### config.mk
export PLATFORM = ihp-sg13g2
export DESIGN_NAME = load_store_unit
export DESIGN_NICKNAME = d
export VERILOG_FILES = /design/src/rtl/load_store_unit.sv
export SDC_FILE = /design/constraint.sdc
export NUM_CORES = 1
export LEC_CHECK = 0
export ABC_AREA = 0
export BUFFER_PORTS_ARGS = -buffer_cell sg13g2_buf_2
export CAP_MARGIN = 20
export CORE_ASPECT_RATIO = 2
export CORE_MARGIN = 18
export CORE_UTILIZATION = 57
export DETAILED_ROUTE_END_ITERATION = 10
export GPL_TIMING_DRIVEN = 0
export PLACE_DENSITY = 0.91
export SLEW_MARGIN = 20
export SYNTH_ARGS = -nofsm -noshare
export SYNTH_HDL_FRONTEND = slang
export SYNTH_SLANG_ARGS = --single-unit
### constraint.sdc
create_clock -name clk -period 3.1 [get_ports clk]
set_input_delay 0.62 -clock clk [delete_from_list [all_inputs] [get_ports clk]]
set_output_delay 0.62 -clock clk [all_outputs]
set_load 0.05 [all_outputs]
### src/rtl/load_store_unit.sv
// Load/store unit: turns one execute-stage access into a single data-memory bus
// transaction (or an immediate misalign report) and returns a one-cycle completion.
module load_store_unit #(
    parameter int TIMEOUT_CYCLES = 16
) (
    input  logic        clk,
    input  logic        rst,
    input  logic        req_valid,
    output logic        req_ready,
    input  logic        req_we,
    input  logic [1:0]  req_size,
    input  logic        req_unsigned,
    input  logic [31:0] req_addr,
    input  logic [31:0] req_wdata,
    output logic        mem_valid,
    input  logic        mem_ready,
    output logic        mem_we,
    output logic [31:0] mem_addr,
    output logic [3:0]  mem_wstrb,
    output logic [31:0] mem_wdata,
    input  logic [31:0] mem_rdata,
    output logic        rsp_valid,
    output logic [31:0] rsp_rdata,
    output logic        rsp_misalign,
    output logic        rsp_timeout
);

    typedef enum logic [1:0] {
        IDLE = 2'd0,
        BUS  = 2'd1,
        RESP = 2'd2
    } state_t;

    localparam logic [7:0] TIMEOUT_LIM = 8'(TIMEOUT_CYCLES);

    state_t      state_q, state_d;
    logic        we_q, we_d;
    logic [1:0]  size_q, size_d;
    logic        uns_q, uns_d;
    logic [31:0] addr_q, addr_d;
    logic [31:0] wdata_q, wdata_d;
    logic [31:0] rdata_q, rdata_d;
    logic        misalign_q, misalign_d;
    logic        timeout_q, timeout_d;
    logic [7:0]  cnt_q, cnt_d;

    logic        accept;
    logic        req_misaligned;
    logic [31:0] lane;
    logic [31:0] load_data;

    assign accept = req_valid && req_ready;

    always_comb begin
        req_misaligned = 1'b0;
        case (req_size)
            2'b00:   req_misaligned = 1'b0;
            2'b01:   req_misaligned = req_addr[0];
            2'b10:   req_misaligned = |req_addr[1:0];
            default: req_misaligned = 1'b1;
        endcase
    end

    // Right-align the addressed lane, then extend according to the access size.
    always_comb begin
        lane      = mem_rdata >> {addr_q[1:0], 3'b000};
        load_data = lane;
        case (size_q)
            2'b00:   load_data = {{24{~uns_q & lane[7]}}, lane[7:0]};
            2'b01:   load_data = {{16{~uns_q & lane[15]}}, lane[15:0]};
            default: load_data = lane;
        endcase
    end

    always_ff @(posedge clk) begin
        if (rst) begin
            state_q    <= IDLE;
            we_q       <= 1'b0;
            size_q     <= 2'b00;
            uns_q      <= 1'b0;
            addr_q     <= 32'h0;
            wdata_q    <= 32'h0;
            rdata_q    <= 32'h0;
            misalign_q <= 1'b0;
            timeout_q  <= 1'b0;
            cnt_q      <= 8'h0;
        end else begin
            state_q    <= state_d;
            we_q       <= we_d;
            size_q     <= size_d;
            uns_q      <= uns_d;
            addr_q     <= addr_d;
            wdata_q    <= wdata_d;
            rdata_q    <= rdata_d;
            misalign_q <= misalign_d;
            timeout_q  <= timeout_d;
            cnt_q      <= cnt_d;
        end
    end

    always_comb begin
        state_d    = state_q;
        we_d       = we_q;
        size_d     = size_q;
        uns_d      = uns_q;
        addr_d     = addr_q;
        wdata_d    = wdata_q;
        rdata_d    = rdata_q;
        misalign_d = misalign_q;
        timeout_d  = timeout_q;
        cnt_d      = cnt_q;
        case (state_q)
            IDLE: begin
                if (accept) begin
                    we_d       = req_we;
                    size_d     = req_size;
                    uns_d      = req_unsigned;
                    addr_d     = req_addr;
                    wdata_d    = req_wdata;
                    rdata_d    = 32'h0;
                    misalign_d = req_misaligned;
                    timeout_d  = 1'b0;
                    cnt_d      = 8'd1;
                    state_d    = req_misaligned ? RESP : BUS;
                end
            end
            BUS: begin
                // A ready on the final allowed cycle still counts as completion.
                if (mem_ready) begin
                    rdata_d = we_q ? 32'h0 : load_data;
                    state_d = RESP;
                end else if (cnt_q >= TIMEOUT_LIM) begin
                    rdata_d   = 32'h0;
                    timeout_d = 1'b1;
                    state_d   = RESP;
                end else begin
                    cnt_d = cnt_q + 8'd1;
                end
            end
            RESP: begin
                state_d = IDLE;
            end
            default: begin
                state_d = IDLE;
            end
        endcase
    end

    always_comb begin
        req_ready    = (state_q == IDLE) && !rst;
        mem_valid    = (state_q == BUS);
        mem_we       = 1'b0;
        mem_addr     = 32'h0;
        mem_wstrb    = 4'b0000;
        mem_wdata    = 32'h0;
        rsp_valid    = (state_q == RESP);
        rsp_rdata    = 32'h0;
        rsp_misalign = 1'b0;
        rsp_timeout  = 1'b0;
        if (state_q == BUS) begin
            mem_we   = we_q;
            mem_addr = {addr_q[31:2], 2'b00};
            if (we_q) begin
                case (size_q)
                    2'b00: begin
                        mem_wstrb = 4'b0001 << addr_q[1:0];
                        mem_wdata = {4{wdata_q[7:0]}};
                    end
                    2'b01: begin
                        mem_wstrb = 4'b0011 << addr_q[1:0];
                        mem_wdata = {2{wdata_q[15:0]}};
                    end
                    default: begin
                        mem_wstrb = 4'b1111;
                        mem_wdata = wdata_q;
                    end
                endcase
            end
        end
        if (state_q == RESP) begin
            rsp_rdata    = rdata_q;
            rsp_misalign = misalign_q;
            rsp_timeout  = timeout_q;
        end
    end

endmodule

Word level (Yosys, flattened, before mapping)
Index checks and enable logic that the tools add are counted.

word-level totals
  flip-flop bits (word level) = 112
  output and inout bits = 106
  input bits = 104
  word-level logic and storage cells = 72

cells by class
  shifts and indexed selects = 3
  equal/unequal tests = 10
  multiplexer cells = 31
  add/sub/neg operators = 1
  reductions and logical operators = 13
  order comparisons = 1
  bitwise operators = 3

operators by type and width
  operator                                                                count
  32-bit 2-to-1 mux                                                       8
  32-bit one-hot mux with 2 select lines                                  3
  32-bit by 5-bit right shift with 32-bit output                          1
  8-bit 2-to-1 mux                                                        3
  8-bit one-hot mux with 2 select lines                                   1
  8-bit by 1-bit adder with 8-bit output (second input constant)          1
  8-bit by 5-bit >= comparator with 1-bit output (second input constant)  1
  2-bit 2-to-1 mux                                                        4
  4-bit 2-to-1 mux                                                        2
  4-bit one-hot mux with 2 select lines                                   1
  4-bit AND reduction                                                     2
  2-bit by 1-bit == test with 1-bit output (second input constant)        3
  2-bit logical NOT                                                       3
  1-bit 2-to-1 mux                                                        6
  2-bit != test (second input constant)                                   3
  2-bit == test (second input constant)                                   2
  2-bit one-hot mux with 2 select lines                                   1
  2-bit AND reduction                                                     2
  1-bit by 2-bit << shifter with 4-bit output (first input constant)      1
  2-bit by 2-bit << shifter with 4-bit output (first input constant)      1
  3-bit by 1-bit != test with 1-bit output (second input constant)        1
  1-bit one-hot mux with 3 select lines                                   1
  3-bit AND reduction                                                     1
  1-bit bitwise AND                                                       2
  7 further kinds                                                         8

Logic depth before layout (Yosys ltp)
Gate-level depths: netlist (run 1).

  depth after elaboration = 6
  gate-level depth with buffers = 8
  gate-level depth less buffers = 5

Worst setup path before layout (run 1)
Ideal clock, no wire load.

  path type = reg2out
  from = reg state_q[1]
  to = out mem_wstrb[2]
  cell stages (with the launch flop) = 8
  path buffers = 3
  required time = 2.480 ns
  arrival time = 1.062 ns
  path slack = 1.418 ns
  path through = dfrbpq_1 -> nand2b_2 -> buf_4 -> inv_4 -> nand2_1 -> buf_2 -> buf_2 -> a21oi_1

on the way
  word-level cells in the longest chain between the ends = 2

RTL lines
  what                                      line  text
  from (decl)                               36    state_t state_q, state_d;
  from (signal assigned)                    88    state_q <= state_d;
  2-bit by 1-bit == test with 1-bit output  160   if (state_q == BUS) begin
  4-bit 2-to-1 mux                          160
  to (decl)                                 19    output logic [3:0] mem_wstrb,

Every way passes these cells.

Final worst setup path (run 1)
  from = reg state_q[1]
  to = out mem_wdata[27]

on the way
  word-level cells in the longest chain between the ends = 2

RTL lines
  what                                      line  text
  2-bit by 1-bit == test with 1-bit output  160
  32-bit 2-to-1 mux                         160
  to (decl)                                 20    output logic [31:0] mem_wdata,

Every way passes these cells.

==> run_results.csv, run 1 <==
group,metric,value,unit
clocking,clockRootBuffer,"buf_8",
clocking,cts_made_buffers,17,
setup_path,worst_path_most_repeated_cell,"buf_2",
setup_path,critPathTopFamily,"buffers and inverters",
power,leakage,380,nW
timing,tns,0,ns
setup_path,slowest_stage,"dfrbpq_1",
outcome,violations,"max-fanout violations",
timing,slew_headroom,0.806,
worst_hold_path,min_to,"cnt_q[5]",
logic_synthesis,syn_area,0.0111,sq mm
routing,drc_errors,0,
timing,maxSlewViolCount,0,
timing,hold_viol,0,
job,cap_violations,0,
setup_path,cp_num_buf_inv,7,
setup_path,critPathCaptureType,"output port",
grt,metal3_usage,0.178,
logic_synthesis,synth_area_leaders,"dfrbpq_1, and2_1, mux2_1, a22oi_1, inv_1",
clocking,clk_latency,0.30,ns
logic_synthesis,yosysTopAreaCellShare,0.494,
worst_hold_path,hold_path_class,"flip-flop to flip-flop",
setup_path,setup.worst_path.class,"flip-flop to output port",
routing,ant_nets,0,
logic_synthesis,synth_cells,675,
final_layout,area_delta_synth_final,34.1,%
clocking,clkSlewWorstSetupHoldPaths,0.03,ns
setup_path,path_cells,"nand2b_2 -> buf_4 -> inv_4 -> nand2_1 -> buf_2 -> buf_1 -> buf_2 -> buf_1 -> a21oi_1 -> buf_2",
clocking,cts_tree,"built",
die,die_x,135,um
logic_synthesis,seq_area_frac_synth,0.494,
die,die_area,0.0315,sq mm
setup_path,worstPathMaxFanout,8,
final_layout,drive_above_1_share,0.255,
setup_path,required,2.48,ns
routing,drt-initial-drc-count,470,
die,boundaryPins,210,
clocking,cts_setup_buffers,0,
timing,drv_fanout,1,
clocking,cts-resized-gates,0,
logic_synthesis,syn_area_per_cell,16.5,sq um
timing,fmax,416,MHz
worst_hold_path,min_path_cells,1,
setup_path,r2r_end,"rdata_q[27]",
grt,use_metal2,0.343,
timing,worst_pin_slew,0.487,ns
die,nWellTaps,0,
final_layout,n_fill_cell,848,
grt,grt_overflow,0,
logic_synthesis,synth_commonest_cells,"dfrbpq_1, and2_1, inv_1",
routing,wl_per_cell,28.4,um
grt,grt_pass1_wl,44.3,mm
setup_path,r2r_start,"size_q[0]",
grt,busiest_layer,"Metal2",
grt,antenna_found_initial,0,
final_layout,final_nets,1165,
timing,rsz0062_at_grt,"no",
final_layout,num_antenna_cells,0,
outcome,status,"finished with violations",
setup_path,start_kind,"flip-flop",
routing,dr.pass1.iters,5,
logic_synthesis,yosys.cell_types.count,33,
power,power-per-cell-area,242,mW/mm^2
clocking,cts_max_path_buffers,2,
die,start_util,0.575,
setup_path,r2r_cells,9,
logic_synthesis,synth_flop_cell,"dfrbpq_1",
place,place.gp.congestion,0.563,
place,hpwlAfterDp,24.5,mm
grt,first_global_vias,6055,
setup_path,critPathMaxStageDelay,0.22,ns
die,core_area,0.0193,sq mm
clocking,h-tree-depth,4,
grt,metal4_usage,0.0175,
logic_synthesis,synth_most_common_cell,"dfrbpq_1",
timing,period_minus_slack,2.40,ns
worst_hold_path,min_from,"cnt_q[5]",
power,peakVddDrop,3.73,mV
timing,finalClockSkew,0.00773,ns
timing,setup_violations,0,
setup_path,rrSetupSlack,1.54,ns
grt,grt_max_degree,17,
timing,fin_crit_sh,0.775,
logic_synthesis,yosys.area.top_type,"dfrbpq_1",
logic_synthesis,ys_warn_count,1,
clocking,ctsHoldBuffers,0,
die,die_h,233,um
routing,routed-via-count,6049,
place,numPortBuffers,206,
grt,track_usage,0.130,
routing,vias_per_cell,5.71,
timing,hold_slack,0.285,ns
logic_synthesis,ys_ff_latch,112,
routing,wl,30.1,mm
clocking,numClockSinks,112,
setup_path,arrival,1.78,ns
die,core.rowCount,52,
-- per-layer routing --
layer / up-vias / wire, um
Metal5: - / 25
Metal1: 3009 / -
Metal4: 4 / 2390
Metal2: 2743 / 15500
Metal3: 293 / 12200
-- worst max path at each step --
stage / start / to / slack [ns] / depth (start not counted)
2_1_floorplan: state_q[1] / mem_wstrb[2] / 1.42 / 7
3_5_place_dp: state_q[1] / mem_wstrb[2] / 1.04 / 10
6_report: state_q[1] / mem_wdata[27] / 0.70 / 10
4_1_cts: state_q[1] / mem_wstrb[2] / 0.72 / 10
3_3_place_gp: state_q[1] / mem_wdata[15] / 1.30 / 8
5_1_grt: state_q[1] / mem_wdata[23] / 0.61 / 10
-- power breakdown --
part	switching [W]	internal, W
Combinational	0.000197	0.000155
Clock	0.000406	0.000772
Sequential	0.0000288	0.00204
Total	0.000632	0.00297
-- metrics by stage --
step	total power (W)	setup slack (ns)	utilization	instances	area [sq um]
6_report	0.00360	0.697	0.770	1059	14900
3_5_place_dp	0.00243	1.04	0.732	1042	14200
2_1_floorplan	0.00229	1.42	-	787	11900
5_1_grt	0.00369	0.613	0.770	1059	14900
4_1_cts	0.00360	0.723	0.770	1059	14900
3_3_place_gp	0.00240	1.30	0.713	993	13800
-- cells in the final DEF, fill, tap and decap left out, drive strengths merged, types with 2 or more instances in the layout --
master / count
a21o: 11
a21oi: 43
a221oi: 10
a22oi: 70
and2: 89
buf: 328
dfrbpq: 112
inv: 82
mux2: 44
mux4: 2
nand2: 56
nand2b: 12
nand3: 26
nand3b: 17
nor2: 16
nor2b: 7
nor3: 10
nor4: 3
o21ai: 4
tiehi: 112
tielo: 2
-- sequential cells by signal, summed over array words and instances (netlist names) --
name	cells
wdata_q	32
cnt_q	8
rdata_q	32
uns_q	1
state_q	2
size_q	2
we_q	1
misalign_q	1
timeout_q	1
addr_q	32
-- worst reg2reg max path: cells and delay by family, from the launching register on --
kind	cells	stage delay (ns)
DFF	1	0.19
buffers and inverters	5	0.64
and+or+nand+nor	2	0.18
muxes	2	0.42
-- cell families after synthesis --
family	count (synthesis)	synth area share
other	2	0.00131
buffers and inverters	138	0.0978
flip-flops	112	0.494
AO/OA/AOI/OAI	138	0.133
AND/OR/NAND/NOR	239	0.195
multiplexers	46	0.0787
-- layout make-up --
class	count	area, sq um	area share
plain buffers	56	626	0.0420
clock buffers	17	749	0.0503
inverters	82	461	0.0309
multi-input cells	423	4530	0.304
flip-flops and latches	112	5490	0.368
tie cells	114	827	0.0555
repair buffers	255	2220	0.149
Power figures use the tool's default switching activity.
==> run 2: changes to the inputs <==
Settings changed: CORE_UTILIZATION 57 to 53, PLACE_DENSITY 0.91 to 0.86.
Clock period 3.1 ns to 2.3 ns, I/O delays scaled along.
==> run_results.csv, run 2 (synthesis results as in run 1) <==
group,metric,value,unit
routing,vias_per_cell,5.63,
clocking,cts_max_path_buffers,2,
final_layout,seq_area,0.00549,sq mm
final_layout,reg_top3,"addr_q x32, rdata_q x32, wdata_q x32",
die,core_area,0.0204,sq mm
timing,period_minus_slack,2.17,ns
grt,antenna_found_initial,0,
setup_path,path_cells,"buf_8 -> buf_1 -> buf_1 -> buf_1 -> mux2_1 -> nand2_1 -> a21oi_1 -> buf_4",
timing,finalClockSkew,0.00425,ns
power,leakage,434,nW
routing,routed-via-count,5964,
grt,grt_pass1_wl,43.4,mm
setup_path,worstPathMaxFanout,8,
worst_hold_path,hold_path_class,"flip-flop to flip-flop",
die,die_x,138,um
timing,slew_headroom,0.829,
timing,tns,0,ns
final_layout,postLayoutCoreUtil,0.732,
final_layout,layout_commonest_cell,"buf_2",
power,power.share.clock,0.329,
clocking,numClockSinks,112,
power,p_int,0.00400,W
grt,grt_max_degree,17,
final_layout,multi_input_area,0.00454,sq mm
die,nWellTaps,0,
clocking,clk_latency,0.30,ns
routing,wl,29.3,mm
timing,fin_crit_sh,0.945,
routing,drc_errors,0,
place,placed_cells,1042,
routing,dr.pass1.iters,5,
final_layout,n_fill_cell,970,
setup_path,critPathMaxStageDelay,0.25,ns
setup_path,start_kind,"flip-flop",
place,place.gp.congestion,0.601,
die,start_util,0.545,
clocking,h-tree-depth,4,
grt,grt_overflow,0,
final_layout,final_cells,1059,
final_layout,drive_above_1_share,0.259,
timing,worst_pin_slew,0.428,ns
outcome,status,"finished with violations",
routing,routed.top_layer,"Metal5",
setup_path,cp_num_buf_inv,5,
clocking,ctsHoldBuffers,0,
die,die_h,241,um
timing,maxSlewViolCount,0,
timing,hold_viol,0,
job,cap_violations,0,
clocking,cts_made_buffers,17,
final_layout,final_cell_mix,"buf_2, dfrbpq_1, tiehi",
routing,ant_nets,0,
routing,wl_metal2,15.8,mm
clocking,clockRootBuffer,"buf_8",
routing,metal4WireLength,1.54,mm
setup_path,slowest_stage,"buf_1",
final_layout,area_delta_synth_final,34.4,%
setup_path,required,1.84,ns
place,numPortBuffers,206,
power,p_sw_frac,0.176,
routing,wl_per_cell,27.7,um
power,peakVddDrop,9.54,mV
setup_path,setup.worst_path.class,"flip-flop to output port",
setup_path,critPathTopFamily,"buffers and inverters",
power,power-per-cell-area,325,mW/mm^2
clocking,clkSlewWorstSetupHoldPaths,0.03,ns
die,core.rowCount,53,
timing,setup_violations,0,
setup_path,worst_path_most_repeated_cell,"buf_1",
final_layout,final_nets,1165,
routing,routed-wl-metal3,12.0,mm
power,totalPowerFinal,0.00485,W
die,die_area,0.0333,sq mm
routing,drt-initial-drc-count,517,
grt,first_global_vias,5971,
timing,rsz0062_at_grt,"no",
place,hpwlAfterDp,24.4,mm
die,boundaryPins,210,
grt,track_usage,0.119,
outcome,violations,"max-fanout violations",
final_layout,num_antenna_cells,0,
clocking,cts_tree,"built",
setup_path,critPathCaptureType,"output port",
setup_path,arrival,1.71,ns
timing,drv_fanout,1,
power,p_sw,0.000853,W
timing,fmax,460,MHz
power,seqPwrFrac,0.574,
power,p_comb_frac,0.097,
run 2: changes by cell type in the layout (fill, tap and decap cells not counted):
cell     before  now
a21oi_2       1    3
buf_1        72   70
a21oi_1      42   40
buf_4        16   19
buf_2       218  217
run 2: power by group through the flow:
stage	Combinational, W	Clock [W]	Sequential (W)
finish	0.000470	0.00160	0.00279
global route	0.000510	0.00167	0.00279
CTS	0.000460	0.00161	0.00279
detailed placement	0.000458	0	0.00281
global placement	0.000424	0	0.00281
floorplan	0.000292	0	0.00279
run 2: per-layer routing:
| metal | track usage | vias up |
|---|---|---|
| Metal2 | 0.330 | 2711 |
| Metal5 | 0 | - |
| Metal3 | 0.164 | 230 |
| Metal4 | 0.00293 | 2 |
| Metal1 | - | 3021 |
run 2: path summary, 6_finish.rpt:
path / from / end / slack (ns) / depth (start not counted)
setup / recovery: size_q[0] / mem_wdata[30] / 0.13 / 8
hold / removal: cnt_q[5] / cnt_q[5] / 0.28 / 1
setup reg to reg: size_q[0] / rdata_q[28] / 0.76 / 9
hold reg to reg: cnt_q[5] / cnt_q[5] / 0.28 / 1
run 2: timing repair:
action | CTS | global route
resized for setup | 0 | 7
setup endpoints to repair | 0 | 10
setup buffers | 0 | 0
run 2: cell type report:
| type | instances | area share |
|---|---|---|
| plain buffers | 56 | 0.0419 |
| clock buffers | 17 | 0.0502 |
| inverters | 82 | 0.0309 |
| multi-input cells | 423 | 0.304 |
| flip-flops and latches | 112 | 0.367 |
| tie cells | 114 | 0.0554 |
| repair buffers | 255 | 0.150 |
run 2: stage by stage:
stage / hold slack [ns] / cell area [sq um] / setup WS (ns)
after detailed placement: 0.275 / 14200 / 0.407
final: 0.284 / 14900 / 0.127
after global placement: 0.274 / 13800 / 0.663
after floorplan: 0.264 / 11900 / 0.778
after global routing: 0.299 / 14900 / 0.0274
after CTS: 0.286 / 14900 / 0.0728
